This run uses the IHP SG13G2 PDK with a modified .lib file. The gates' delay, capacitance and power values were changed, so the results differ from those of the original IHP SG13G2. The other PDK files (.lef, .gds, wire RC) are unchanged.

<file path="config.mk">
export PLATFORM = ihp-sg13g2
export DESIGN_NAME = frame_ctrl_flat
export DESIGN_NICKNAME = d
export VERILOG_FILES = /design/src/rtl/frame_ctrl_pkg.sv /design/src/rtl/frame_ctrl_if.sv /design/src/rtl/frame_ctrl_key_pulse.sv /design/src/rtl/frame_ctrl.sv /design/src/flat_wrapper.sv
export SDC_FILE = /design/constraint.sdc
export NUM_CORES = 1
export LEC_CHECK = 0
export ABC_AREA = 1
export BUFFER_PORTS_ARGS = -buffer_cell sg13g2_buf_1
export CAP_MARGIN = 20
export CORE_ASPECT_RATIO = 1.5
export CORE_UTILIZATION = 45
export CTS_CLUSTER_DIAMETER = 30
export DETAILED_ROUTE_END_ITERATION = 8
export GPL_ROUTABILITY_DRIVEN = 0
export LIB_FILES = /design/modified/sg13g2_stdcell_typ_1p20V_25C.lib
export PLACE_DENSITY = 0.83
export SKIP_CTS_REPAIR_TIMING = 1
export SLEW_MARGIN = 20
export SYNTH_ARGS = -nofsm -noshare
export SYNTH_HDL_FRONTEND = slang
export SYNTH_SLANG_ARGS = --single-unit
</file>
<file path="constraint.sdc">
create_clock -name clk -period 1.9 [get_ports clk]
set_input_delay 0.285 -clock clk [delete_from_list [all_inputs] [get_ports clk]]
set_output_delay 0.285 -clock clk [all_outputs]
set_load 0.01 [all_outputs]
</file>
<file path="src/rtl/frame_ctrl_pkg.sv">
// Shared constants for the frame controller: enable-bus layout, channel and key indices,
// and the switch mapping for adjust channels and filter modes.
package frame_ctrl_pkg;

  localparam int unsigned CNT_W = 13;
  localparam int unsigned EN_W  = 32;
  localparam int unsigned SW_W  = 10;
  localparam int unsigned KEY_W = 4;

  localparam int unsigned EN_ADJ       = 0;
  localparam int unsigned EN_WR        = 1;
  localparam int unsigned EN_SHIFT     = 2;
  localparam int unsigned EN_FILT_BASE = 3;

  localparam int unsigned CH_BRI = 0;
  localparam int unsigned CH_CON = 1;

  localparam int unsigned KEY_INC = 0;
  localparam int unsigned KEY_DEC = 1;
  localparam int unsigned KEY_DEF = 3;

  // Channel select switches sit on odd SW bits (1, 3, ...), filter modes on even (2, 4, ...).
  function automatic int unsigned adj_sel_sw(input int unsigned ch);
    return 1 + 2 * ch;
  endfunction

  function automatic int unsigned filt_sw(input int unsigned f);
    return 2 + 2 * f;
  endfunction

endpackage

</file>
<file path="src/rtl/frame_ctrl_if.sv">
// Timing-counter inputs and control outputs of the frame controller.
interface frame_ctrl_if
  import frame_ctrl_pkg::*;
#(
  parameter int unsigned N_ADJ = 2,
  parameter int unsigned LVL_W = 4
) ();

  logic [CNT_W-1:0]       row;
  logic [CNT_W-1:0]       col;
  logic [CNT_W-1:0]       x_count;
  logic [CNT_W-1:0]       y_count;
  logic [EN_W-1:0]        en;
  logic                   frame_en;
  logic                   binc;
  logic                   bdec;
  logic                   cinc;
  logic                   cdec;
  logic [N_ADJ*LVL_W-1:0] lvl;

  modport master (
    output row, col, x_count, y_count,
    input  en, frame_en, binc, bdec, cinc, cdec, lvl
  );

  modport slave (
    input  row, col, x_count, y_count,
    output en, frame_en, binc, bdec, cinc, cdec, lvl
  );

endinterface

</file>
<file path="src/rtl/frame_ctrl_key_pulse.sv">
// Two-flop synchroniser for an active-low push button with a one-cycle press strobe.
module key_pulse (
  input  logic clk,
  input  logic rst,
  input  logic key_n,
  output logic press
);

  logic [2:0] sync;

  always_ff @(posedge clk) begin
    if (!rst) sync <= '1;
    else      sync <= {sync[1:0], key_n};
  end

  // sync[1] is the synchronised level; sync[2] is its previous value.
  always_comb press = sync[2] & ~sync[1];

endmodule

</file>
<file path="src/rtl/frame_ctrl.sv">
// Frame-boundary strobe, line-buffer enables, filter-mode shadow and saturating
// adjust levels; user requests are collected during a frame and committed at its boundary.
module frame_ctrl
  import frame_ctrl_pkg::*;
#(
  parameter int unsigned H_ACTIVE    = 640,
  parameter int unsigned V_ACTIVE    = 480,
  parameter int unsigned SHIFT_X     = 781,
  parameter int unsigned SHIFT_Y_LIM = 528,
  parameter int unsigned N_ADJ       = 2,
  parameter int unsigned LVL_W       = 4,
  parameter int unsigned LVL_DEF     = 8,
  parameter int unsigned N_FILT      = 2
) (
  input  logic             clk,
  input  logic             rst,
  input  logic [SW_W-1:0]  SW,
  input  logic [KEY_W-1:0] KEY,
  frame_ctrl_if.slave      bus
);

  logic [KEY_W-1:0]       press;
  logic                   frame_c;
  logic                   frame_q;
  logic                   wr_q;
  logic                   shift_q;
  logic [N_ADJ-1:0]       req_inc;
  logic [N_ADJ-1:0]       req_dec;
  logic [N_ADJ-1:0]       pend_inc;
  logic [N_ADJ-1:0]       pend_dec;
  logic [N_ADJ-1:0]       step_inc;
  logic [N_ADJ-1:0]       step_dec;
  logic                   pend_def;
  logic [N_FILT-1:0]      filt_sel;
  logic [N_FILT-1:0]      shadow;
  logic [N_ADJ*LVL_W-1:0] lvl_all;

  for (genvar k = 0; k < KEY_W; k++) begin : g_key
    key_pulse u_key (
      .clk   (clk),
      .rst   (rst),
      .key_n (KEY[k]),
      .press (press[k])
    );
  end

  always_comb frame_c = (bus.row == CNT_W'(V_ACTIVE)) && (bus.col == CNT_W'(H_ACTIVE));

  always_ff @(posedge clk) begin
    if (!rst) begin
      frame_q <= 1'b0;
      wr_q    <= 1'b0;
      shift_q <= 1'b0;
    end else begin
      frame_q <= frame_c;
      wr_q    <= (bus.col < CNT_W'(H_ACTIVE));
      shift_q <= (bus.x_count == CNT_W'(SHIFT_X)) && (bus.y_count < CNT_W'(SHIFT_Y_LIM));
    end
  end

  for (genvar g = 0; g < N_ADJ; g++) begin : g_ch
    localparam int unsigned SEL = adj_sel_sw(g);
    logic [LVL_W-1:0] lvl_q;

    assign req_inc[g]  = press[KEY_INC] & SW[SEL];
    assign req_dec[g]  = press[KEY_DEC] & SW[SEL];
    assign step_inc[g] = frame_q & ~pend_def & pend_inc[g] & ~pend_dec[g] & (lvl_q != '1);
    assign step_dec[g] = frame_q & ~pend_def & pend_dec[g] & ~pend_inc[g] & (lvl_q != '0);

    always_ff @(posedge clk) begin
      if (!rst)                    lvl_q <= LVL_W'(LVL_DEF);
      else if (frame_q && pend_def) lvl_q <= LVL_W'(LVL_DEF);
      else if (step_inc[g])        lvl_q <= lvl_q + LVL_W'(1);
      else if (step_dec[g])        lvl_q <= lvl_q - LVL_W'(1);
    end

    assign lvl_all[g*LVL_W +: LVL_W] = lvl_q;
  end

  for (genvar f = 0; f < N_FILT; f++) begin : g_filt
    localparam int unsigned FSW = filt_sw(f);
    assign filt_sel[f] = SW[FSW];
  end

  // On commit the pending set is replaced by this cycle's events so a
  // press landing on the boundary carries into the next frame.
  always_ff @(posedge clk) begin
    if (!rst) begin
      pend_inc <= '0;
      pend_dec <= '0;
      pend_def <= 1'b0;
      shadow   <= '0;
    end else if (frame_q) begin
      pend_inc <= req_inc;
      pend_dec <= req_dec;
      pend_def <= press[KEY_DEF];
      shadow   <= filt_sel;
    end else begin
      pend_inc <= pend_inc | req_inc;
      pend_dec <= pend_dec | req_dec;
      pend_def <= pend_def | press[KEY_DEF];
    end
  end

  always_comb begin
    bus.en                            = '0;
    bus.en[EN_ADJ]                    = |{step_inc, step_dec};
    bus.en[EN_WR]                     = wr_q;
    bus.en[EN_SHIFT]                  = shift_q;
    bus.en[EN_FILT_BASE +: N_FILT]    = shadow;
    bus.frame_en                      = frame_q;
    bus.binc                          = step_inc[CH_BRI];
    bus.bdec                          = step_dec[CH_BRI];
    bus.cinc                          = step_inc[CH_CON];
    bus.cdec                          = step_dec[CH_CON];
    bus.lvl                           = lvl_all;
  end

endmodule
</file>
<file path="src/flat_wrapper.sv">
// flat-port wrapper written by rule: the top's interface ports become plain ports
module frame_ctrl_flat import frame_ctrl_pkg::*;
#(
  parameter int unsigned H_ACTIVE    = 640,
  parameter int unsigned V_ACTIVE    = 480,
  parameter int unsigned SHIFT_X     = 781,
  parameter int unsigned SHIFT_Y_LIM = 528,
  parameter int unsigned N_ADJ       = 2,
  parameter int unsigned LVL_W       = 4,
  parameter int unsigned LVL_DEF     = 8,
  parameter int unsigned N_FILT      = 2
)
  (clk, rst, SW, KEY, bus_row, bus_col, bus_x_count, bus_y_count, bus_en, bus_frame_en, bus_binc, bus_bdec, bus_cinc, bus_cdec, bus_lvl);
  frame_ctrl_if #(.N_ADJ(N_ADJ), .LVL_W(LVL_W)) bus_i ();
  input  logic clk;
  input  logic rst;
  input  logic [SW_W-1:0] SW;
  input  logic [KEY_W-1:0] KEY;
  input wire logic [$bits(bus_i.row)-1:0] bus_row;
  input wire logic [$bits(bus_i.col)-1:0] bus_col;
  input wire logic [$bits(bus_i.x_count)-1:0] bus_x_count;
  input wire logic [$bits(bus_i.y_count)-1:0] bus_y_count;
  output wire logic [$bits(bus_i.en)-1:0] bus_en;
  output wire logic [$bits(bus_i.frame_en)-1:0] bus_frame_en;
  output wire logic [$bits(bus_i.binc)-1:0] bus_binc;
  output wire logic [$bits(bus_i.bdec)-1:0] bus_bdec;
  output wire logic [$bits(bus_i.cinc)-1:0] bus_cinc;
  output wire logic [$bits(bus_i.cdec)-1:0] bus_cdec;
  output wire logic [$bits(bus_i.lvl)-1:0] bus_lvl;
  assign bus_i.row = bus_row;
  assign bus_i.col = bus_col;
  assign bus_i.x_count = bus_x_count;
  assign bus_i.y_count = bus_y_count;
  assign bus_en = bus_i.en;
  assign bus_frame_en = bus_i.frame_en;
  assign bus_binc = bus_i.binc;
  assign bus_bdec = bus_i.bdec;
  assign bus_cinc = bus_i.cinc;
  assign bus_cdec = bus_i.cdec;
  assign bus_lvl = bus_i.lvl;
  frame_ctrl #(.H_ACTIVE(H_ACTIVE), .V_ACTIVE(V_ACTIVE), .SHIFT_X(SHIFT_X), .SHIFT_Y_LIM(SHIFT_Y_LIM), .N_ADJ(N_ADJ), .LVL_W(LVL_W), .LVL_DEF(LVL_DEF), .N_FILT(N_FILT)) u_core (.clk(clk), .rst(rst), .SW(SW), .KEY(KEY), .bus(bus_i));
endmodule
</file>
<file path="ihp-sg13g2_excerpts/config.mk">
# Some lines of ihp-sg13g2/config.mk
# The design's config.mk overrides what is set with ?=.
export DONT_USE_CELLS += \
sg13g2_lgcp_1 \
sg13g2_sighold \
sg13g2_slgcp_1 \
sg13g2_dfrbp_2
export IO_PLACER_V ?= Metal2
export IO_PLACER_H ?= Metal3
export MIN_ROUTING_LAYER    ?= Metal2
export MAX_ROUTING_LAYER    ?= Metal5
</file>
<file path="ihp-sg13g2_excerpts/tech.lef">
# Some lines of ihp-sg13g2/lef/sg13g2_tech.lef
LAYER Metal1
  TYPE ROUTING ;
  DIRECTION HORIZONTAL ;
  PITCH 0.42 ;
  WIDTH 0.16 ;
END Metal1
LAYER Metal2
  TYPE ROUTING ;
  DIRECTION VERTICAL ;
  PITCH 0.48 ;
  WIDTH 0.20 ;
END Metal2
LAYER Metal3
  TYPE ROUTING ;
  DIRECTION HORIZONTAL ;
  PITCH 0.42 ;
  WIDTH 0.20 ;
END Metal3
LAYER Metal4
  TYPE ROUTING ;
  DIRECTION VERTICAL ;
  PITCH 0.48 ;
  WIDTH 0.20 ;
END Metal4
LAYER Metal5
  TYPE ROUTING ;
  DIRECTION HORIZONTAL ;
  PITCH 0.42 ;
  WIDTH 0.20 ;
END Metal5
# Some lines of ihp-sg13g2/lef/sg13g2_stdcell.lef
SITE CoreSite
  CLASS CORE ;
  SIZE 0.48 BY 3.78 ;
END CoreSite
</file>
<file path="ihp-sg13g2_excerpts/setRC.tcl">
# Some lines of ihp-sg13g2/setRC.tcl
# kohm/um and pF/um, for estimates until the routed wires are extracted.
set_layer_rc -layer Metal2 -resistance 2.53519E-03 -capacitance 1.69121E-04
set_layer_rc -layer Metal3 -resistance 1.54329E-03 -capacitance 1.82832E-04
set_layer_rc -layer Metal4 -resistance 6.31424E-04 -capacitance 1.66454E-04
set_layer_rc -layer Metal5 -resistance 6.84051E-04 -capacitance 8.57431E-05
set_wire_rc -signal -resistance 2.07259E-03 -capacitance 1.73072E-04
set_wire_rc -clock -resistance 2.48603E-03 -capacitance 1.44812E-04
</file>
<file path="ihp-sg13g2_excerpts/modified/cells.lib">
/* modified .lib: these are not the original PDK's values */
/* Excerpt of the modified library that the flow read. Cells: for some kinds of gate, the type with
   the most instances after synthesis (run 1). It also covers part of the worst setup path after
   synthesis (run 1). Delay tables are given for some arcs of that path, cut to the rows and columns
   near its slews and loads. Where several tables fit an arc's edges, the slowest sets its delay;
   tables that set no delay on this path are left out. The other tables are samples, cut to their
   first index points. Everything else is left out. */
/* /design/modified/sg13g2_stdcell_typ_1p20V_25C.lib (modified) */
library (sg13g2_stdcell_typ_1p20V_25C) {
  delay_model : table_lookup;
  capacitive_load_unit (1,pf);
  leakage_power_unit : "1pW";
  time_unit : "1ns";
  voltage_unit : "1V";
  input_threshold_pct_fall : 50;
  input_threshold_pct_rise : 50;
  nom_voltage : 1.2;
  output_threshold_pct_fall : 50;
  output_threshold_pct_rise : 50;
  slew_lower_threshold_pct_fall : 20;
  slew_lower_threshold_pct_rise : 20;
  slew_upper_threshold_pct_fall : 80;
  slew_upper_threshold_pct_rise : 80;
  power_lut_template (POWER_7x7ds1) {
    variable_1 : input_transition_time;
    variable_2 : total_output_net_capacitance;
  }
  lu_table_template (TIMING_DELAY_7x7ds1) {
    variable_1 : input_net_transition;
    variable_2 : total_output_net_capacitance;
  }
  power_lut_template (passive_POWER_7x1ds1) {
    variable_1 : input_transition_time;
  }
  cell (sg13g2_a21oi_1) {
    area : 9.072;
    cell_leakage_power : 66.3967;
    pin (Y) {
      direction : "output";
      function : "!((A1*A2)+B1)";
    }
    pin (A1) {
      direction : "input";
      capacitance : 0.0036167;
      rise_capacitance : 0.0035831;
      fall_capacitance : 0.0036503;
    }
    pin (A2) {
      direction : "input";
      capacitance : 0.00365939;
      rise_capacitance : 0.00371498;
      fall_capacitance : 0.00360379;
    }
    pin (B1) {
      direction : "input";
      capacitance : 0.00345395;
      rise_capacitance : 0.00353856;
      fall_capacitance : 0.00336935;
    }
  }
  cell (sg13g2_a22oi_1) {
    area : 10.8486;
    pin (Y) {
      direction : "output";
      function : "!((A1*A2)+(B1*B2))";
      timing () {
        related_pin : "B2";
        timing_sense : negative_unate;
        timing_type : combinational;
        when : "(A1 * !A2)";
        cell_fall (TIMING_DELAY_7x7ds1) {
          index_1 ("0.0186, 0.0966");
          index_2 ("0.001, 0.0234, 0.039");
          values ( \
            "0.0352948, 0.131078, 0.196388", \
            "0.0610473, 0.173827, 0.239843" \
          );
        }
      }
    }
    pin (A1) {
      direction : "input";
      capacitance : 0.00372433;
      rise_capacitance : 0.00369668;
      fall_capacitance : 0.00375198;
    }
    pin (A2) {
      direction : "input";
      capacitance : 0.00371483;
      rise_capacitance : 0.00377647;
      fall_capacitance : 0.0036532;
    }
    pin (B1) {
      direction : "input";
      capacitance : 0.00364544;
      rise_capacitance : 0.00381006;
      fall_capacitance : 0.00348084;
    }
    pin (B2) {
      direction : "input";
      capacitance : 0.00361847;
      rise_capacitance : 0.00369455;
      fall_capacitance : 0.0035424;
    }
  }
  cell (sg13g2_and3_1) {
    area : 12.7008;
    cell_leakage_power : 98.2635;
    pin (X) {
      direction : "output";
      function : "(A*B*C)";
      timing () {
        related_pin : "A";
        timing_sense : positive_unate;
        timing_type : combinational;
        cell_rise (TIMING_DELAY_7x7ds1) {
          index_1 ("0.0186, 0.0966");
          index_2 ("0.001, 0.0234");
          values ( \
            "0.149235, 0.274743", \
            "0.202022, 0.328378" \
          );
        }
      }
    }
    pin (A) {
      direction : "input";
      capacitance : 0.00256108;
      rise_capacitance : 0.00255389;
      fall_capacitance : 0.00256826;
    }
    pin (B) {
      direction : "input";
      capacitance : 0.00253955;
      rise_capacitance : 0.0025821;
      fall_capacitance : 0.00249701;
    }
    pin (C) {
      direction : "input";
      capacitance : 0.0025477;
      rise_capacitance : 0.00260238;
      fall_capacitance : 0.00249303;
    }
  }
  cell (sg13g2_buf_1) {
    area : 7.2576;
    cell_leakage_power : 69.4997;
    pin (X) {
      direction : "output";
      function : "A";
      timing () {
        related_pin : "A";
        timing_sense : positive_unate;
        timing_type : combinational;
        cell_rise (TIMING_DELAY_7x7ds1) {
          index_1 ("0.0186, 0.0966");
          index_2 ("0.001, 0.0234");
          values ( \
            "0.0854855, 0.198342", \
            "0.142716, 0.256672" \
          );
        }
      }
      internal_power () {
        related_pin : "A";
        rise_power (POWER_7x7ds1) {
          index_1 ("0.0186, 0.0966");
          index_2 ("0.001, 0.0234");
          values ( \
            "0.00680016, 0.00728806", \
            "0.00647723, 0.00687714" \
          );
        }
      }
    }
    pin (A) {
      direction : "input";
      capacitance : 0.00307821;
      rise_capacitance : 0.00311811;
      fall_capacitance : 0.00303831;
    }
  }
  cell (sg13g2_dfrbpq_1) {
    area : 48.9888;
    cell_leakage_power : 204.206;
    pin (Q) {
      direction : "output";
      function : "IQ";
      timing () {
        related_pin : "CLK";
        timing_sense : non_unate;
        timing_type : rising_edge;
        cell_rise (TIMING_DELAY_7x7ds1) {
          index_1 ("0.0186, 0.0966");
          index_2 ("0.039, 0.0648, 0.108");
          values ( \
            "0.399957, 0.50848, 0.688989", \
            "0.457732, 0.565715, 0.746343" \
          );
        }
      }
    }
    pin (CLK) {
      direction : "input";
      capacitance : 0.00285277;
      rise_capacitance : 0.00305843;
      fall_capacitance : 0.00261283;
      internal_power () {
        rise_power (passive_POWER_7x1ds1) {
          index_1 ("0.0186, 0.0966, 0.174");
          values ( \
            "0.00927931, 0.00895482, 0.008977" \
          );
        }
      }
    }
    pin (D) {
      direction : "input";
      capacitance : 0.00146221;
      rise_capacitance : 0.00145182;
      fall_capacitance : 0.00147261;
    }
    pin (RESET_B) {
      direction : "input";
      capacitance : 0.00523926;
      rise_capacitance : 0.00524949;
      fall_capacitance : 0.00523073;
    }
    ff (IQ,IQN) {
      clear : "RESET_B'";
      clocked_on : "CLK";
      next_state : "D";
    }
  }
  cell (sg13g2_inv_1) {
    area : 5.4432;
    cell_leakage_power : 34.0217;
    pin (Y) {
      direction : "output";
      function : "!(A)";
      timing () {
        related_pin : "A";
        timing_sense : negative_unate;
        timing_type : combinational;
        cell_rise (TIMING_DELAY_7x7ds1) {
          index_1 ("0.0186, 0.0966");
          index_2 ("0.001, 0.0234");
          values ( \
            "0.0337261, 0.139231", \
            "0.0653268, 0.208902" \
          );
        }
      }
    }
    pin (A) {
      direction : "input";
      capacitance : 0.00301082;
      rise_capacitance : 0.00306516;
      fall_capacitance : 0.0029565;
    }
  }
  cell (sg13g2_nand2_1) {
    area : 7.2576;
    cell_leakage_power : 60.9342;
    pin (Y) {
      direction : "output";
      function : "!(A*B)";
      internal_power () {
        related_pin : "B";
        rise_power (POWER_7x7ds1) {
          index_1 ("0.0186, 0.0966");
          index_2 ("0.001, 0.0234, 0.039");
          values ( \
            "0.00132352, 0.00142363, 0.00140688", \
            "0.00122002, 0.00133127, 0.00133479" \
          );
        }
      }
    }
    pin (A) {
      direction : "input";
      capacitance : 0.00352083;
      rise_capacitance : 0.00357172;
      fall_capacitance : 0.00346995;
    }
    pin (B) {
      direction : "input";
      capacitance : 0.00363331;
      rise_capacitance : 0.00377716;
      fall_capacitance : 0.00348944;
    }
  }
  cell (sg13g2_nand3_1) {
    area : 9.072;
    pin (Y) {
      direction : "output";
      function : "!(A*B*C)";
      timing () {
        related_pin : "A";
        timing_sense : negative_unate;
        timing_type : combinational;
        cell_fall (TIMING_DELAY_7x7ds1) {
          index_1 ("0.0966, 0.174");
          index_2 ("0.001, 0.0234");
          values ( \
            "0.106908, 0.334305", \
            "0.131875, 0.388587" \
          );
        }
      }
    }
    pin (A) {
      direction : "input";
      capacitance : 0.00351332;
      rise_capacitance : 0.0035572;
      fall_capacitance : 0.00346944;
    }
    pin (B) {
      direction : "input";
      capacitance : 0.00367158;
      rise_capacitance : 0.00380019;
      fall_capacitance : 0.00354297;
    }
    pin (C) {
      direction : "input";
      capacitance : 0.00363459;
      rise_capacitance : 0.00378231;
      fall_capacitance : 0.00348687;
    }
  }
  cell (sg13g2_nor2_1) {
    area : 7.2576;
    cell_leakage_power : 63.0219;
    pin (Y) {
      direction : "output";
      function : "!(A+B)";
      timing () {
        related_pin : "A";
        timing_sense : negative_unate;
        timing_type : combinational;
        cell_rise (TIMING_DELAY_7x7ds1) {
          index_1 ("0.0966, 0.174");
          index_2 ("0.001, 0.0234, 0.039");
          values ( \
            "0.0918548, 0.285656, 0.411769", \
            "0.109855, 0.323674, 0.451396" \
          );
        }
      }
      timing () {
        related_pin : "B";
        timing_sense : negative_unate;
        timing_type : combinational;
        cell_rise (TIMING_DELAY_7x7ds1) {
          index_1 ("0.0186, 0.0966, 0.174");
          index_2 ("0.001, 0.0234, 0.039");
          values ( \
            "0.0496212, 0.235038, 0.361168", \
            "0.0816456, 0.284463, 0.410733", \
            "0.0989439, 0.331029, 0.459101" \
          );
        }
      }
    }
    pin (A) {
      direction : "input";
      capacitance : 0.00291905;
      rise_capacitance : 0.00289169;
      fall_capacitance : 0.00294641;
    }
    pin (B) {
      direction : "input";
      capacitance : 0.0028023;
      rise_capacitance : 0.00287306;
      fall_capacitance : 0.00273153;
    }
  }
  cell (sg13g2_nor2_2) {
    area : 10.8864;
    pin (Y) {
      direction : "output";
      function : "!(A+B)";
      timing () {
        related_pin : "B";
        timing_sense : negative_unate;
        timing_type : combinational;
        cell_fall (TIMING_DELAY_7x7ds1) {
          index_1 ("0.0966, 0.174, 0.3294, 0.6408");
          index_2 ("0.0234, 0.039, 0.0648");
          values ( \
            "0.12187, 0.153216, 0.198722", \
            "0.15801, 0.198106, 0.252507", \
            "0.210496, 0.263963, 0.335723", \
            "0.283569, 0.360231, 0.45799" \
          );
        }
      }
    }
    pin (A) {
      direction : "input";
      capacitance : 0.00557119;
      rise_capacitance : 0.0055273;
      fall_capacitance : 0.00561508;
    }
    pin (B) {
      direction : "input";
      capacitance : 0.00538015;
      rise_capacitance : 0.00552108;
      fall_capacitance : 0.00523921;
    }
  }
  cell (sg13g2_nor2b_2) {
    area : 12.7008;
    pin (Y) {
      direction : "output";
      function : "!(A+!B_N)";
      timing () {
        related_pin : "B_N";
        timing_sense : positive_unate;
        timing_type : combinational;
        cell_rise (TIMING_DELAY_7x7ds1) {
          index_1 ("0.174, 0.3294");
          index_2 ("0.001, 0.0468");
          values ( \
            "0.198562, 0.389432", \
            "0.250454, 0.443563" \
          );
        }
      }
    }
    pin (A) {
      direction : "input";
      capacitance : 0.00544478;
      rise_capacitance : 0.00559486;
      fall_capacitance : 0.00529472;
    }
    pin (B_N) {
      direction : "input";
      capacitance : 0.00257325;
      rise_capacitance : 0.00261602;
      fall_capacitance : 0.00253048;
    }
  }
  cell (sg13g2_o21ai_1) {
    area : 9.072;
    cell_leakage_power : 54.4552;
    pin (Y) {
      direction : "output";
      function : "!((A1+A2)*B1)";
      timing () {
        related_pin : "A1";
        timing_sense : negative_unate;
        timing_type : combinational;
        cell_rise (TIMING_DELAY_7x7ds1) {
          index_1 ("0.0186, 0.0966, 0.174");
          index_2 ("0.001, 0.0234, 0.039");
          values ( \
            "0.070852, 0.237045, 0.350843", \
            "0.101069, 0.271394, 0.385492", \
            "0.120717, 0.300791, 0.415307" \
          );
        }
      }
    }
    pin (A1) {
      direction : "input";
      capacitance : 0.00428187;
      rise_capacitance : 0.00439951;
      fall_capacitance : 0.00416423;
    }
    pin (A2) {
      direction : "input";
      capacitance : 0.00424256;
      rise_capacitance : 0.00447998;
      fall_capacitance : 0.00400515;
    }
    pin (B1) {
      direction : "input";
      capacitance : 0.00407623;
      rise_capacitance : 0.00419052;
      fall_capacitance : 0.00396194;
    }
  }
  cell (sg13g2_or2_1) {
    area : 9.072;
    cell_leakage_power : 50.5538;
    pin (X) {
      direction : "output";
      function : "(A+B)";
      timing () {
        related_pin : "A";
        timing_sense : positive_unate;
        timing_type : combinational;
        cell_rise (TIMING_DELAY_7x7ds1) {
          index_1 ("0.0186, 0.0966");
          index_2 ("0.001, 0.0234, 0.039");
          values ( \
            "0.0631307, 0.137022, 0.185667", \
            "0.104754, 0.179231, 0.227936" \
          );
        }
      }
    }
    pin (A) {
      direction : "input";
      capacitance : 0.00288844;
      rise_capacitance : 0.00287738;
      fall_capacitance : 0.00289948;
    }
    pin (B) {
      direction : "input";
      capacitance : 0.00268763;
      rise_capacitance : 0.00274828;
      fall_capacitance : 0.00262697;
    }
  }
  cell (sg13g2_tiehi) {
    area : 7.2576;
    cell_leakage_power : 31.3557;
    pin (L_HI) {
      direction : "output";
      function : "1";
    }
  }
  cell (sg13g2_xnor2_1) {
    area : 14.5152;
    cell_leakage_power : 87.6452;
    pin (Y) {
      direction : "output";
      function : "!(A^B)";
      timing () {
        related_pin : "A";
        timing_sense : non_unate;
        timing_type : combinational;
        cell_rise (TIMING_DELAY_7x7ds1) {
          index_1 ("0.0186, 0.0966, 0.174");
          index_2 ("0.001, 0.0234, 0.039");
          values ( \
            "0.0592917, 0.203192, 0.301218", \
            "0.0893122, 0.238255, 0.336678", \
            "0.107961, 0.26854, 0.367813" \
          );
        }
      }
    }
    pin (A) {
      direction : "input";
      capacitance : 0.0069148;
      rise_capacitance : 0.00695563;
      fall_capacitance : 0.00687398;
    }
    pin (B) {
      direction : "input";
      capacitance : 0.00625862;
      rise_capacitance : 0.00628482;
      fall_capacitance : 0.00623242;
    }
  }
}
</file>
The following results are with the modified .lib, not the original.
---- Yosys cells after proc, flatten, opt, wreduce, memory -nomap -nowiden ----
Index checks and enable logic that the tools add are counted.
word-level totals
  register bits after elaboration ......... 27
  bits of input ports ..................... 68
  output and inout bits ................... 45
operators by class
  equal/unequal tests ..................... 5
  magnitude comparators ................... 2
  $add $sub $neg .......................... 4
  reduce and logical (&&, ||, !) cells .... 9
  bitwise operators ....................... 32
  multiplexer cells ....................... 7
operators with widths
  operator                                               count
  equality test 13 x 10 -> 1 bit, second input constant  2
  < comparator 13 x 10 -> 1 bit, second input constant   2
  AND 1 bit                                              20
  2-to-1 mux 4 bit                                       4
  equality test 13 x 9 -> 1 bit, second input constant   1
  inverter 1 bit                                         9
  adder 4 x 1 -> 4 bit, second input constant            2
  != test 4 bit, second input constant                   2
  nonzero test 4 bit                                     2
  subtractor 4 x 1 -> 4 bit, second input constant       2
  2-to-1 mux 2 bit                                       2
  bitwise OR 2 bit                                       2
  nonzero test 2 bit                                     2
  OR reduction 4 bit                                     1
  logical AND 1 bit                                      3
  OR reduction 2 bit                                     1
  2-to-1 mux 1 bit                                       1
  bitwise OR 1 bit                                       1

---- Depth between registers and ports, before layout ----
Gate-level depths: netlist (run 1).
  word-level depth ........................ 7
  mapped depth ............................ 10

---- Cells and area by module ----
From an unflattened synthesis (run 1), not the netlist that was laid out.
second synthesis, totals
  cells, all modules ...................... 229
  area, all modules ....................... 3058.8 µm²
modules (own cells, without submodules)
  module      cells each  instances  area each (µm²)  seq. area each (µm²)
  frame_ctrl  193         1          2367.5           881.8
  key_pulse   12          3          230.4            147.0

---- Worst setup path before layout (run 1) ----
Ideal clock, no wire load.
  path type ............................... reg2reg
  start point ............................. register u_core.frame_q (netlist: u_core.bus.frame_en)
  end point ............................... register u_core.g_ch[1].lvl_q[2]
  path buffers ............................ 0
  data required time ...................... 1.703 ns
  clock period less this slack ............ 1.719 ns
  stages on the path, launching flop included .. 8
  path slack .............................. 0.181 ns
  arrival ................................. 1.522 ns
  cell sequence ........................... dfrbpq_1 -> nor2b_2 -> nand3_1 -> nor2_1 -> nor2_2 -> nor2_1 -> a22oi_1 -> nor2_1
between the ends
  word-level cells in the longest chain between the ends .. 5
  elaborated cells on any way between the ends .. 11
  those cells by class .................... 1 x mux; 7 x bitwise; 3 x reduce/logical
ends and longest elaborated chain
  what                                 line                text
  from (decl)                          frame_ctrl.sv:24    logic frame_q;
  from (signal assigned)               frame_ctrl.sv:55    frame_q <= frame_c;
  AND 1 bit (4 in series)              frame_ctrl.sv:68    assign step_dec[g] = frame_q & ~pend_def & pend_dec[g] & ~pend_inc[g] & (lvl_q != '0);
  via bus_cdec                         flat_wrapper.sv:28  output wire logic [$bits(bus_i.cdec)-1:0] bus_cdec;
  nonzero test 2 bit (no source line)  --
  to (signal assigned)                 frame_ctrl.sv:71    if (!rst) lvl_q <= LVL_W'(LVL_DEF);
  to (signal assigned)                 frame_ctrl.sv:72    else if (frame_q && pend_def) lvl_q <= LVL_W'(LVL_DEF);
  to (signal assigned)                 frame_ctrl.sv:73    else if (step_inc[g]) lvl_q <= lvl_q + LVL_W'(1);
  to (decl)                            frame_ctrl.sv:63    logic [LVL_W-1:0] lvl_q;
The timed path passes the listed nets, and every way through them passes these cells.
A chain may end at the register's enable or synchronous reset.

---- Final worst setup path (run 1) ----
  start point ............................. register u_core.frame_q (netlist: u_core.bus.frame_en)
  end point ............................... output bus_en[0]
between the ends
  word-level cells in the longest chain between the ends .. 5
  elaborated cells on any way between the ends .. 14
  those cells by class .................... 13 x bitwise; 1 x reduce/logical
ends and longest elaborated chain
  what                                        line                                text
  AND 1 bit (*)                               frame_ctrl.sv:67, frame_ctrl.sv:68
  AND 1 bit (on tied branches) (3 in series)  frame_ctrl.sv:67, frame_ctrl.sv:68
  OR reduction 4 bit (*)                      frame_ctrl.sv:107                   bus.en[EN_ADJ] = |{step_inc, step_dec};
  to (decl)                                   flat_wrapper.sv:23                  output wire logic [$bits(bus_i.en)-1:0] bus_en;
Mark *: on every way between the ends. The rest lies on a longest branch, timed or not.

---- Use of the excerpt's cells after synthesis (run 1) ----
cells by type
  library cell     count  total area (µm²)
  inv_1            31     168.7
  buf_1            30     217.7
  nand2_1          30     217.7
  dfrbpq_1         27     1322.7
  nor2_1           26     188.7
  a21oi_1          20     181.4
  o21ai_1          14     127.0
  nor2_2           4      43.5
  or2_1            4      36.3
  a22oi_1          3      32.5
  nand3_1          3      27.2
  xnor2_1          1      14.5
  and3_1           1      12.7
  nor2b_2          1      12.7
  tiehi            1      7.3
  other types (9)  29     292.1
  total            225    2902.9

---- Cell delays on the worst setup path before layout (run 1) ----
Ideal clock, no wire load.
launch
  path type ............................... reg2reg
  launch clock arrival .................... 0.0000 ns
arc by arc
  library cell  pins    transitions  input transition (ns)  fanout  output load (pF)  cell delay (ns)
  dfrbpq_1      CLK->Q  rise->rise   0.0000                 9       0.0390            0.3864
  nor2b_2       B_N->Y  rise->rise   0.2503                 3       0.0140            0.2787
  nand3_1       A->Y    rise->fall   0.1191                 1       0.0027            0.1324
  nor2_1        B->Y    fall->rise   0.1000                 3       0.0200            0.2555
  nor2_2        B->Y    rise->fall   0.2589                 8       0.0272            0.1982
  nor2_1        A->Y    fall->rise   0.1398                 1       0.0037            0.1266
  a22oi_1       B2->Y   rise->fall   0.0875                 1       0.0027            0.0666
  nor2_1        B->Y    fall->rise   0.0766                 1       0.0014            0.0775
at the end point
  arrival ................................. 1.5218 ns
  data required time ...................... 1.7033 ns
  path slack .............................. 0.1814 ns

The following results are with the modified .lib, not the original.
==> flow_metrics.env, run 1 <==
export IMPL_start_kind="register"
export IMPL_ctsHtreeMaxLevel=2
export IMPL_cts_reportedPaths_clkPinSlew_ns=0.08
export IMPL_path_class="register to output port"
export IMPL_layout_commonest_cell="buf_1"
export IMPL_yosys_warnings=1
export IMPL_path_delay_family="simple AND/OR/NAND/NOR gates"
export IMPL_whs_ns=0.146
export IMPL_fmax_mhz=497
export IMPL_cts_sinks=27
export IMPL_yosys_area_top_type="dfrbpq_1"
export IMPL_yosysSeqAreaShare=0.456
export IMPL_placementRows=25
export IMPL_first_pass_iters=4
export IMPL_io_pins=113
export IMPL_setup_slack_ns=-0.113
export IMPL_layout_common_cells="83 x buf_1, 28 x nand2_1, 28 x inv_1, 27 x tielo, 27 x tiehi"
export IMPL_syn_cell_area_mm2=0.00290
export IMPL_clock_power_share=0.252
export IMPL_clock_root_buffer="buf_4"
export IMPL_die_h_um=133
export IMPL_route_detailed_drc=0
export IMPL_outcome="complete, but fails checks"
export IMPL_num_fill_cells=348
export IMPL_cp_num_buf_inv=1
export IMPL_synth_comb_area_leader="simple AND/OR/NAND/NOR gates"
export IMPL_tritoncts="done"
export IMPL_grt_max_degree=9
export IMPL_vias=1628
export IMPL_synth_xor_area_frac=0.00500
export IMPL_cell_internal_pwr_uw=774
export IMPL_critical_path_required_ns=1.62
export IMPL_ant_nets=0
export IMPL_wire_per_inst_um=18.9
export IMPL_numCtsBuffers=5
export IMPL_tns_ns=-0.238
export IMPL_drive_gt1_frac=0.116
export IMPL_detailed_place_hpwl_um=5410
export IMPL_ys_ff_latch=27
export IMPL_metal3_usage=0.0908
export IMPL_hold_viol=0
export IMPL_synthMuxAreaShare=0
export IMPL_fp_dieW_um=101
export IMPL_yosys_area_share_simple=0.279
export IMPL_power_switching_uw=168
export IMPL_vias_per_cell=4.73
export IMPL_comb_power_share=0.078
export IMPL_sw_frac_of_total=0.178
export IMPL_netlist_instances=225
export IMPL_wl_metal2_um=3800
export IMPL_die_area_mm2=0.0134
export IMPL_synth_compound_area_frac=0.122
export IMPL_busiest_layer="Metal2"
export IMPL_globalRouteOverflowTotal=0
export IMPL_cts_buffer_depth=2
export IMPL_grt_setup_unrepaired="yes"
export IMPL_grt_antenna_before_repair=0
export IMPL_critPathSlowestCell="dfrbpq_2"
export IMPL_initial_core_util=0.471
export IMPL_vdd_drop_max_mv=2.51
export IMPL_grt_first_pass_wirelength_um=9680
export IMPL_grt_util_metal4=0.00282
export IMPL_dr_wl_metal4_um=364
export IMPL_fin_crit_ns=2.01
export IMPL_cp_max_fo=5
export IMPL_port_buffers=74
export IMPL_nWellTaps=0
export IMPL_maxCapViolCount=0
export IMPL_cellLeakagePower_nw=84.8
export IMPL_p_total_uw=941
export IMPL_path_cells="nor2b_2, nand3_1, nor2_2, nor2_2, nand2_2, buf_2"
export IMPL_routed_wl_metal3_um=2320
export IMPL_diodes=0
export IMPL_critical_path_endpoint_type="output port"
export IMPL_slew_headroom=0.878
export IMPL_setup_viol=3
export IMPL_ys_types=24
export IMPL_nets=413
export IMPL_seqPwrFrac=0.670
export IMPL_track_usage=0.0656
export IMPL_wirelength_um=6500
export IMPL_violations="negative setup slack"
export IMPL_insertion_delay_ns=0.38
export IMPL_yosysTopAreaCellShare=0.456
export IMPL_hold_path_class="input pin to register"
export IMPL_cp_arrival_ns=1.73
export IMPL_power_density_mw_per_mm2=243
export IMPL_drv_fanout=0
export IMPL_tightest_slew_ns=0.307
export IMPL_finalCritPeriodShare=1.06
export IMPL_path_common_cell="nor2_2"
export IMPL_cpPeakStageDelay_ns=0.35
export IMPL_finClkSkew_ns=0.00600
export IMPL_coreArea_mm2=0.00617
export IMPL_slew_viol_final=0
export IMPL_area_growth_pct=33.4
export IMPL_yosys_top_cells_area="dfrbpq_1 46%, buf_1 7.5%, nand2_1 7.5%"
export IMPL_use_metal2=0.177
export IMPL_synth_area_per_cell_um2=12.9
export IMPL_first_iter_violations=101
export IMPL_grt_pass1_vias=1516
[final timing paths]
path	start	to	cells after the start	slack, ns
min	SW[4]	u_core.shadow[1]	3	0.15
max reg2reg	u_core.bus.frame_en	u_core.g_ch[1].lvl_q[2]	9	0.01
min reg2reg	u_core.g_key[1].u_key.sync[0]	u_core.g_key[1].u_key.sync[1]	1	0.44
max	u_core.bus.frame_en	bus_en[0]	6	-0.11
[cell families after synthesis]
group | count (synthesis)
DFF | 27
other | 2
buffers and inverters | 61
xor gates and xnor gates | 1
AOI/OAI and AO/OA | 38
and+or+nand+nor | 96
[flip-flops by register name (all words and copies together), names as in the netlist]
signal and flops:
u_core.pend_inc 2, u_core.shadow 2, u_core.g_key.u_key.sync 9, u_core.shift_q 1, u_core.pend_def 1, u_core.g_ch.lvl_q 8, u_core.wr_q 1, u_core.bus.frame_en 1
u_core.pend_dec 2
[through the flow]
stage / cells / utilization / area [um^2] / setup slack (ns)
floorplan: 277 / - / 3280 / 0.181
global placement: 325 / 0.588 / 3630 / 0.170
detailed placement: 325 / 0.588 / 3630 / 0.0918
CTS: 331 / 0.601 / 3710 / -0.382
global route: 344 / 0.628 / 3870 / -0.276
finish: 344 / 0.628 / 3870 / -0.113
[cells in the mapped netlist]
library cell	instances
tielo	1
a22oi_1	3
nor2_1	26
nand2_1	30
and3_1	1
o21ai_1	14
buf_1	30
a21oi_1	20
nor4_1	8
nand3_1	3
nor2b_1	3
tiehi	1
nor2_2	4
inv_1	31
nand2b_1	8
nand4_1	2
or2_1	4
a21oi_2	1
nor3_1	4
nand2_2	1
nor2b_2	1
or4_1	1
xnor2_1	1
dfrbpq_1	27
[cell type report]
| class | count | area, um^2 | share of cell area |
|---|---|---|---|
| clock buffers | 5 | 72.6 | 0.0187 |
| clock inverters | 1 | 5.44 | 0.00141 |
| inverters | 31 | 176 | 0.0455 |
| multi-input cells | 135 | 1220 | 0.314 |
| flip-flops and latches | 27 | 1340 | 0.345 |
| tie cells | 54 | 392 | 0.101 |
| repair buffers | 91 | 675 | 0.174 |
[metal layers]
layer | part of all wire | up-vias
Metal1 | - | 902
Metal5 | 0.0032 | -
Metal2 | 0.58 | 651
Metal4 | 0.056 | 3
Metal3 | 0.36 | 72
[worst reg2reg max path, stage delays in order, from the launching register on]
cell	delay, ns
dfrbpq_2	0.35
nor2b_2	0.23
nand3_1	0.21
nor2_2	0.18
nor2_2	0.14
buf_1	0.17
buf_2	0.17
nor2_2	0.09
a22oi_1	0.07
nor2_1	0.09
[power by group through the flow]
| stage | Sequential [mW] | Clock (mW) | Combinational, mW |
|---|---|---|---|
| after global placement | 0.644 | 0 | 0.0674 |
| after detailed placement | 0.645 | 0 | 0.0692 |
| after CTS | 0.629 | 0.248 | 0.0695 |
| after global routing | 0.630 | 0.269 | 0.0835 |
| after floorplan | 0.644 | 0 | 0.0476 |
| final | 0.631 | 0.237 | 0.0730 |
(Power assumes the default switching activity.)
==> run 2: changes to the inputs <==
ABC_AREA = unset   (was 1)
The following results are with the modified .lib, not the original.
==> flow_metrics.env, run 2 <==
export IMPL_cts_sinks=27
export IMPL_power_density_mw_per_mm2=246
export IMPL_setup_viol=5
export IMPL_wl_metal2_um=3760
export IMPL_netlist_instances=202
export IMPL_num_fill_cells=336
export IMPL_vdd_drop_max_mv=1.78
export IMPL_setup_slack_ns=-0.243
export IMPL_fin_crit_ns=2.14
export IMPL_finalCritPeriodShare=1.13
export IMPL_syn_cell_area_mm2=0.00291
export IMPL_numCtsBuffers=5
export IMPL_regMostFlops="u_core.g_key.u_key.sync"
export IMPL_yosys_top_cells_area="dfrbpq_1 45%, buf_1 7.5%, nand2_1 4.7%"
export IMPL_insertion_delay_ns=0.39
export IMPL_multi_input_area_mm2=0.00126
export IMPL_cp_arrival_ns=1.86
export IMPL_placementRows=25
export IMPL_path_delay_family="simple AND/OR/NAND/NOR gates"
export IMPL_final_cell_count_no_fill=324
export IMPL_diodes=0
export IMPL_layout_commonest_cell="buf_1"
export IMPL_fmax_mhz=467
export IMPL_layout_common_cells="90 x buf_1, 27 x tielo, 27 x tiehi, 26 x dfrbpq_1, 17 x nand2_1"
export IMPL_critPathSlowestCell="dfrbpq_2"
export IMPL_route_detailed_drc=0
export IMPL_area_growth_pct=32.7
export IMPL_dr_wl_metal4_um=232
export IMPL_yosys_area_top_type="dfrbpq_1"
export IMPL_cp_max_fo=7
export IMPL_wirelength_um=6690
export IMPL_regArea_mm2=0.00132
export IMPL_path_cells="nand2b_2, buf_1, nor3_2, o21ai_1, nand2_1, buf_2"
export IMPL_yosysTopAreaCellShare=0.455
export IMPL_port_buffers=74
export IMPL_detailed_place_hpwl_um=5550
export IMPL_grt_max_degree=9
export IMPL_utilization=0.626
export IMPL_tns_ns=-0.712
export IMPL_coreArea_mm2=0.00617
export IMPL_io_pins=113
export IMPL_maxCapViolCount=0
export IMPL_globalRouteOverflowTotal=0
export IMPL_dp_cells=305
export IMPL_drive_gt1_frac=0.0617
export IMPL_grt_setup_unrepaired="yes"
export IMPL_clock_root_buffer="buf_4"
export IMPL_first_pass_iters=6
export IMPL_p_total_uw=949
export IMPL_initial_core_util=0.471
export IMPL_finClkSkew_ns=0.0102
export IMPL_fp_dieW_um=101
export IMPL_crit_path_end="bus_en[0]"
export IMPL_cpPeakStageDelay_ns=0.33
export IMPL_ys_ff_latch=27
export IMPL_cp_num_buf_inv=2
export IMPL_first_iter_violations=186
export IMPL_violations="negative setup slack"
export IMPL_hold_viol=0
export IMPL_nWellTaps=0
export IMPL_r2r_end="u_core.g_ch[0].lvl_q[2]"
export IMPL_slew_headroom=0.861
export IMPL_synth_area_per_cell_um2=14.4
export IMPL_r2r_cells=7
export IMPL_r2r_setup_slack_ns=0.05
export IMPL_vias=1571
export IMPL_cellLeakagePower_nw=86.2
export IMPL_crit_start="u_core.pend_def"
export IMPL_drv_fanout=0
export IMPL_path_class="register to output port"
export IMPL_nets=393
export IMPL_outcome="complete, but fails checks"
export IMPL_largest_reg_flops=9
export IMPL_routed_wl_metal3_um=2700
export IMPL_timing_rr_start="u_core.pend_def"
export IMPL_critical_path_required_ns=1.62
export IMPL_critical_path_endpoint_type="output port"
export IMPL_ant_nets=0
export IMPL_path_depth=6
export IMPL_slew_viol_final=0
export IMPL_die_h_um=133
export IMPL_yosys_warnings=1
export IMPL_start_kind="register"
export IMPL_wire_per_inst_um=20.7
export IMPL_grt_first_pass_wirelength_um=9760
export IMPL_cts_buffer_depth=2
export IMPL_reg_top3="u_core.g_key.u_key.sync: 9 flops, u_core.g_ch.lvl_q: 8 flops"
export IMPL_track_usage=0.0674
export IMPL_ctsHtreeMaxLevel=2
export IMPL_vias_per_cell=4.85
export IMPL_dominantRegCellSynth="dfrbpq_1"
export IMPL_synth_most_common_cell="buf_1"
export IMPL_ys_types=30
export IMPL_tritoncts="done"
export IMPL_cts_reportedPaths_clkPinSlew_ns=0.08
export IMPL_hold_path_class="input pin to register"
export IMPL_tightest_slew_ns=0.350
export IMPL_yosysSeqAreaShare=0.455
export IMPL_grt_antenna_before_repair=0
export IMPL_die_area_mm2=0.0134
export IMPL_grt_pass1_vias=1554
export IMPL_synth_top_cells_by_count="30 x buf_1, 27 x dfrbpq_1, 19 x nand2_1, 14 x nand2b_1, 13 x inv_1"
run 2: how the worst min path moves through the flow:
| stage | from | endpoint | slack, ns | depth (start not counted) |
|---|---|---|---|---|
| 2_1_floorplan | bus_x_count[1] | u_core.shift_q | 0.37 | 1 |
| 3_3_place_gp | u_core.g_key[3].u_key.sync[0] | u_core.g_key[3].u_key.sync[1] | 0.41 | 1 |
| 3_5_place_dp | u_core.g_key[0].u_key.sync[0] | u_core.g_key[0].u_key.sync[1] | 0.42 | 1 |
| 4_1_cts | bus_x_count[1] | u_core.shift_q | 0.06 | 2 |
| 5_1_grt | bus_x_count[1] | u_core.shift_q | 0.06 | 2 |
| 6_report | bus_x_count[1] | u_core.shift_q | 0.08 | 2 |
run 2: layout make-up:
| cell class | instances | share of cell area |
|---|---|---|
| multi-input combinational | 127 | 0.327 |
| tie | 54 | 0.102 |
| timing repair buffer | 97 | 0.189 |
| clock buffer | 5 | 0.0188 |
| inverter | 13 | 0.0183 |
| clock inverter | 1 | 0.00141 |
| sequential | 27 | 0.343 |
run 2: report_power, final:
part	switching, mW	internal (mW)	total (mW)
Combinational	0.0429	0.0308	0.0737
Sequential	0.00362	0.626	0.630
Clock	0.128	0.117	0.245
run 2: layer usage:
layer	track usage	vias to the layer above	share of wire
Metal1	-	875	-
Metal2	0.175	635	0.56
Metal3	0.101	61	0.40
Metal4	0.00106	0	0.035
Metal5	0	-	0
run 2: per-stage QoR:
| step | hold WS (ns) | worst slack (ns) | instance area, um^2 |
|---|---|---|---|
| 6_report | 0.0791 | -0.243 | 3860 |
| 3_3_place_gp | 0.406 | 0.179 | 3650 |
| 2_1_floorplan | 0.374 | 0.261 | 3290 |
| 5_1_grt | 0.0612 | -0.350 | 3860 |
| 4_1_cts | 0.0631 | -0.312 | 3730 |
| 3_5_place_dp | 0.421 | 0.146 | 3650 |
run 2: cell families after synthesis:
| kind of cell | count (synthesis) | synth area share |
|---|---|---|
| other | 2 | 0.00499 |
| and+or+nand+nor | 87 | 0.281 |
| muxes | 2 | 0.0125 |
| xor gates and xnor gates | 6 | 0.0299 |
| AOI/OAI and AO/OA | 32 | 0.108 |
| DFF | 27 | 0.455 |
| buffers and inverters | 46 | 0.109 |
run 2: worst register-to-register path: cells and delay by family (launching register included):
| kind | cells | stage delay (ns) |
|---|---|---|
| compound gates | 2 | 0.32 |
| buf+inv | 2 | 0.40 |
| flops | 1 | 0.33 |
| simple gates | 3 | 0.61 |
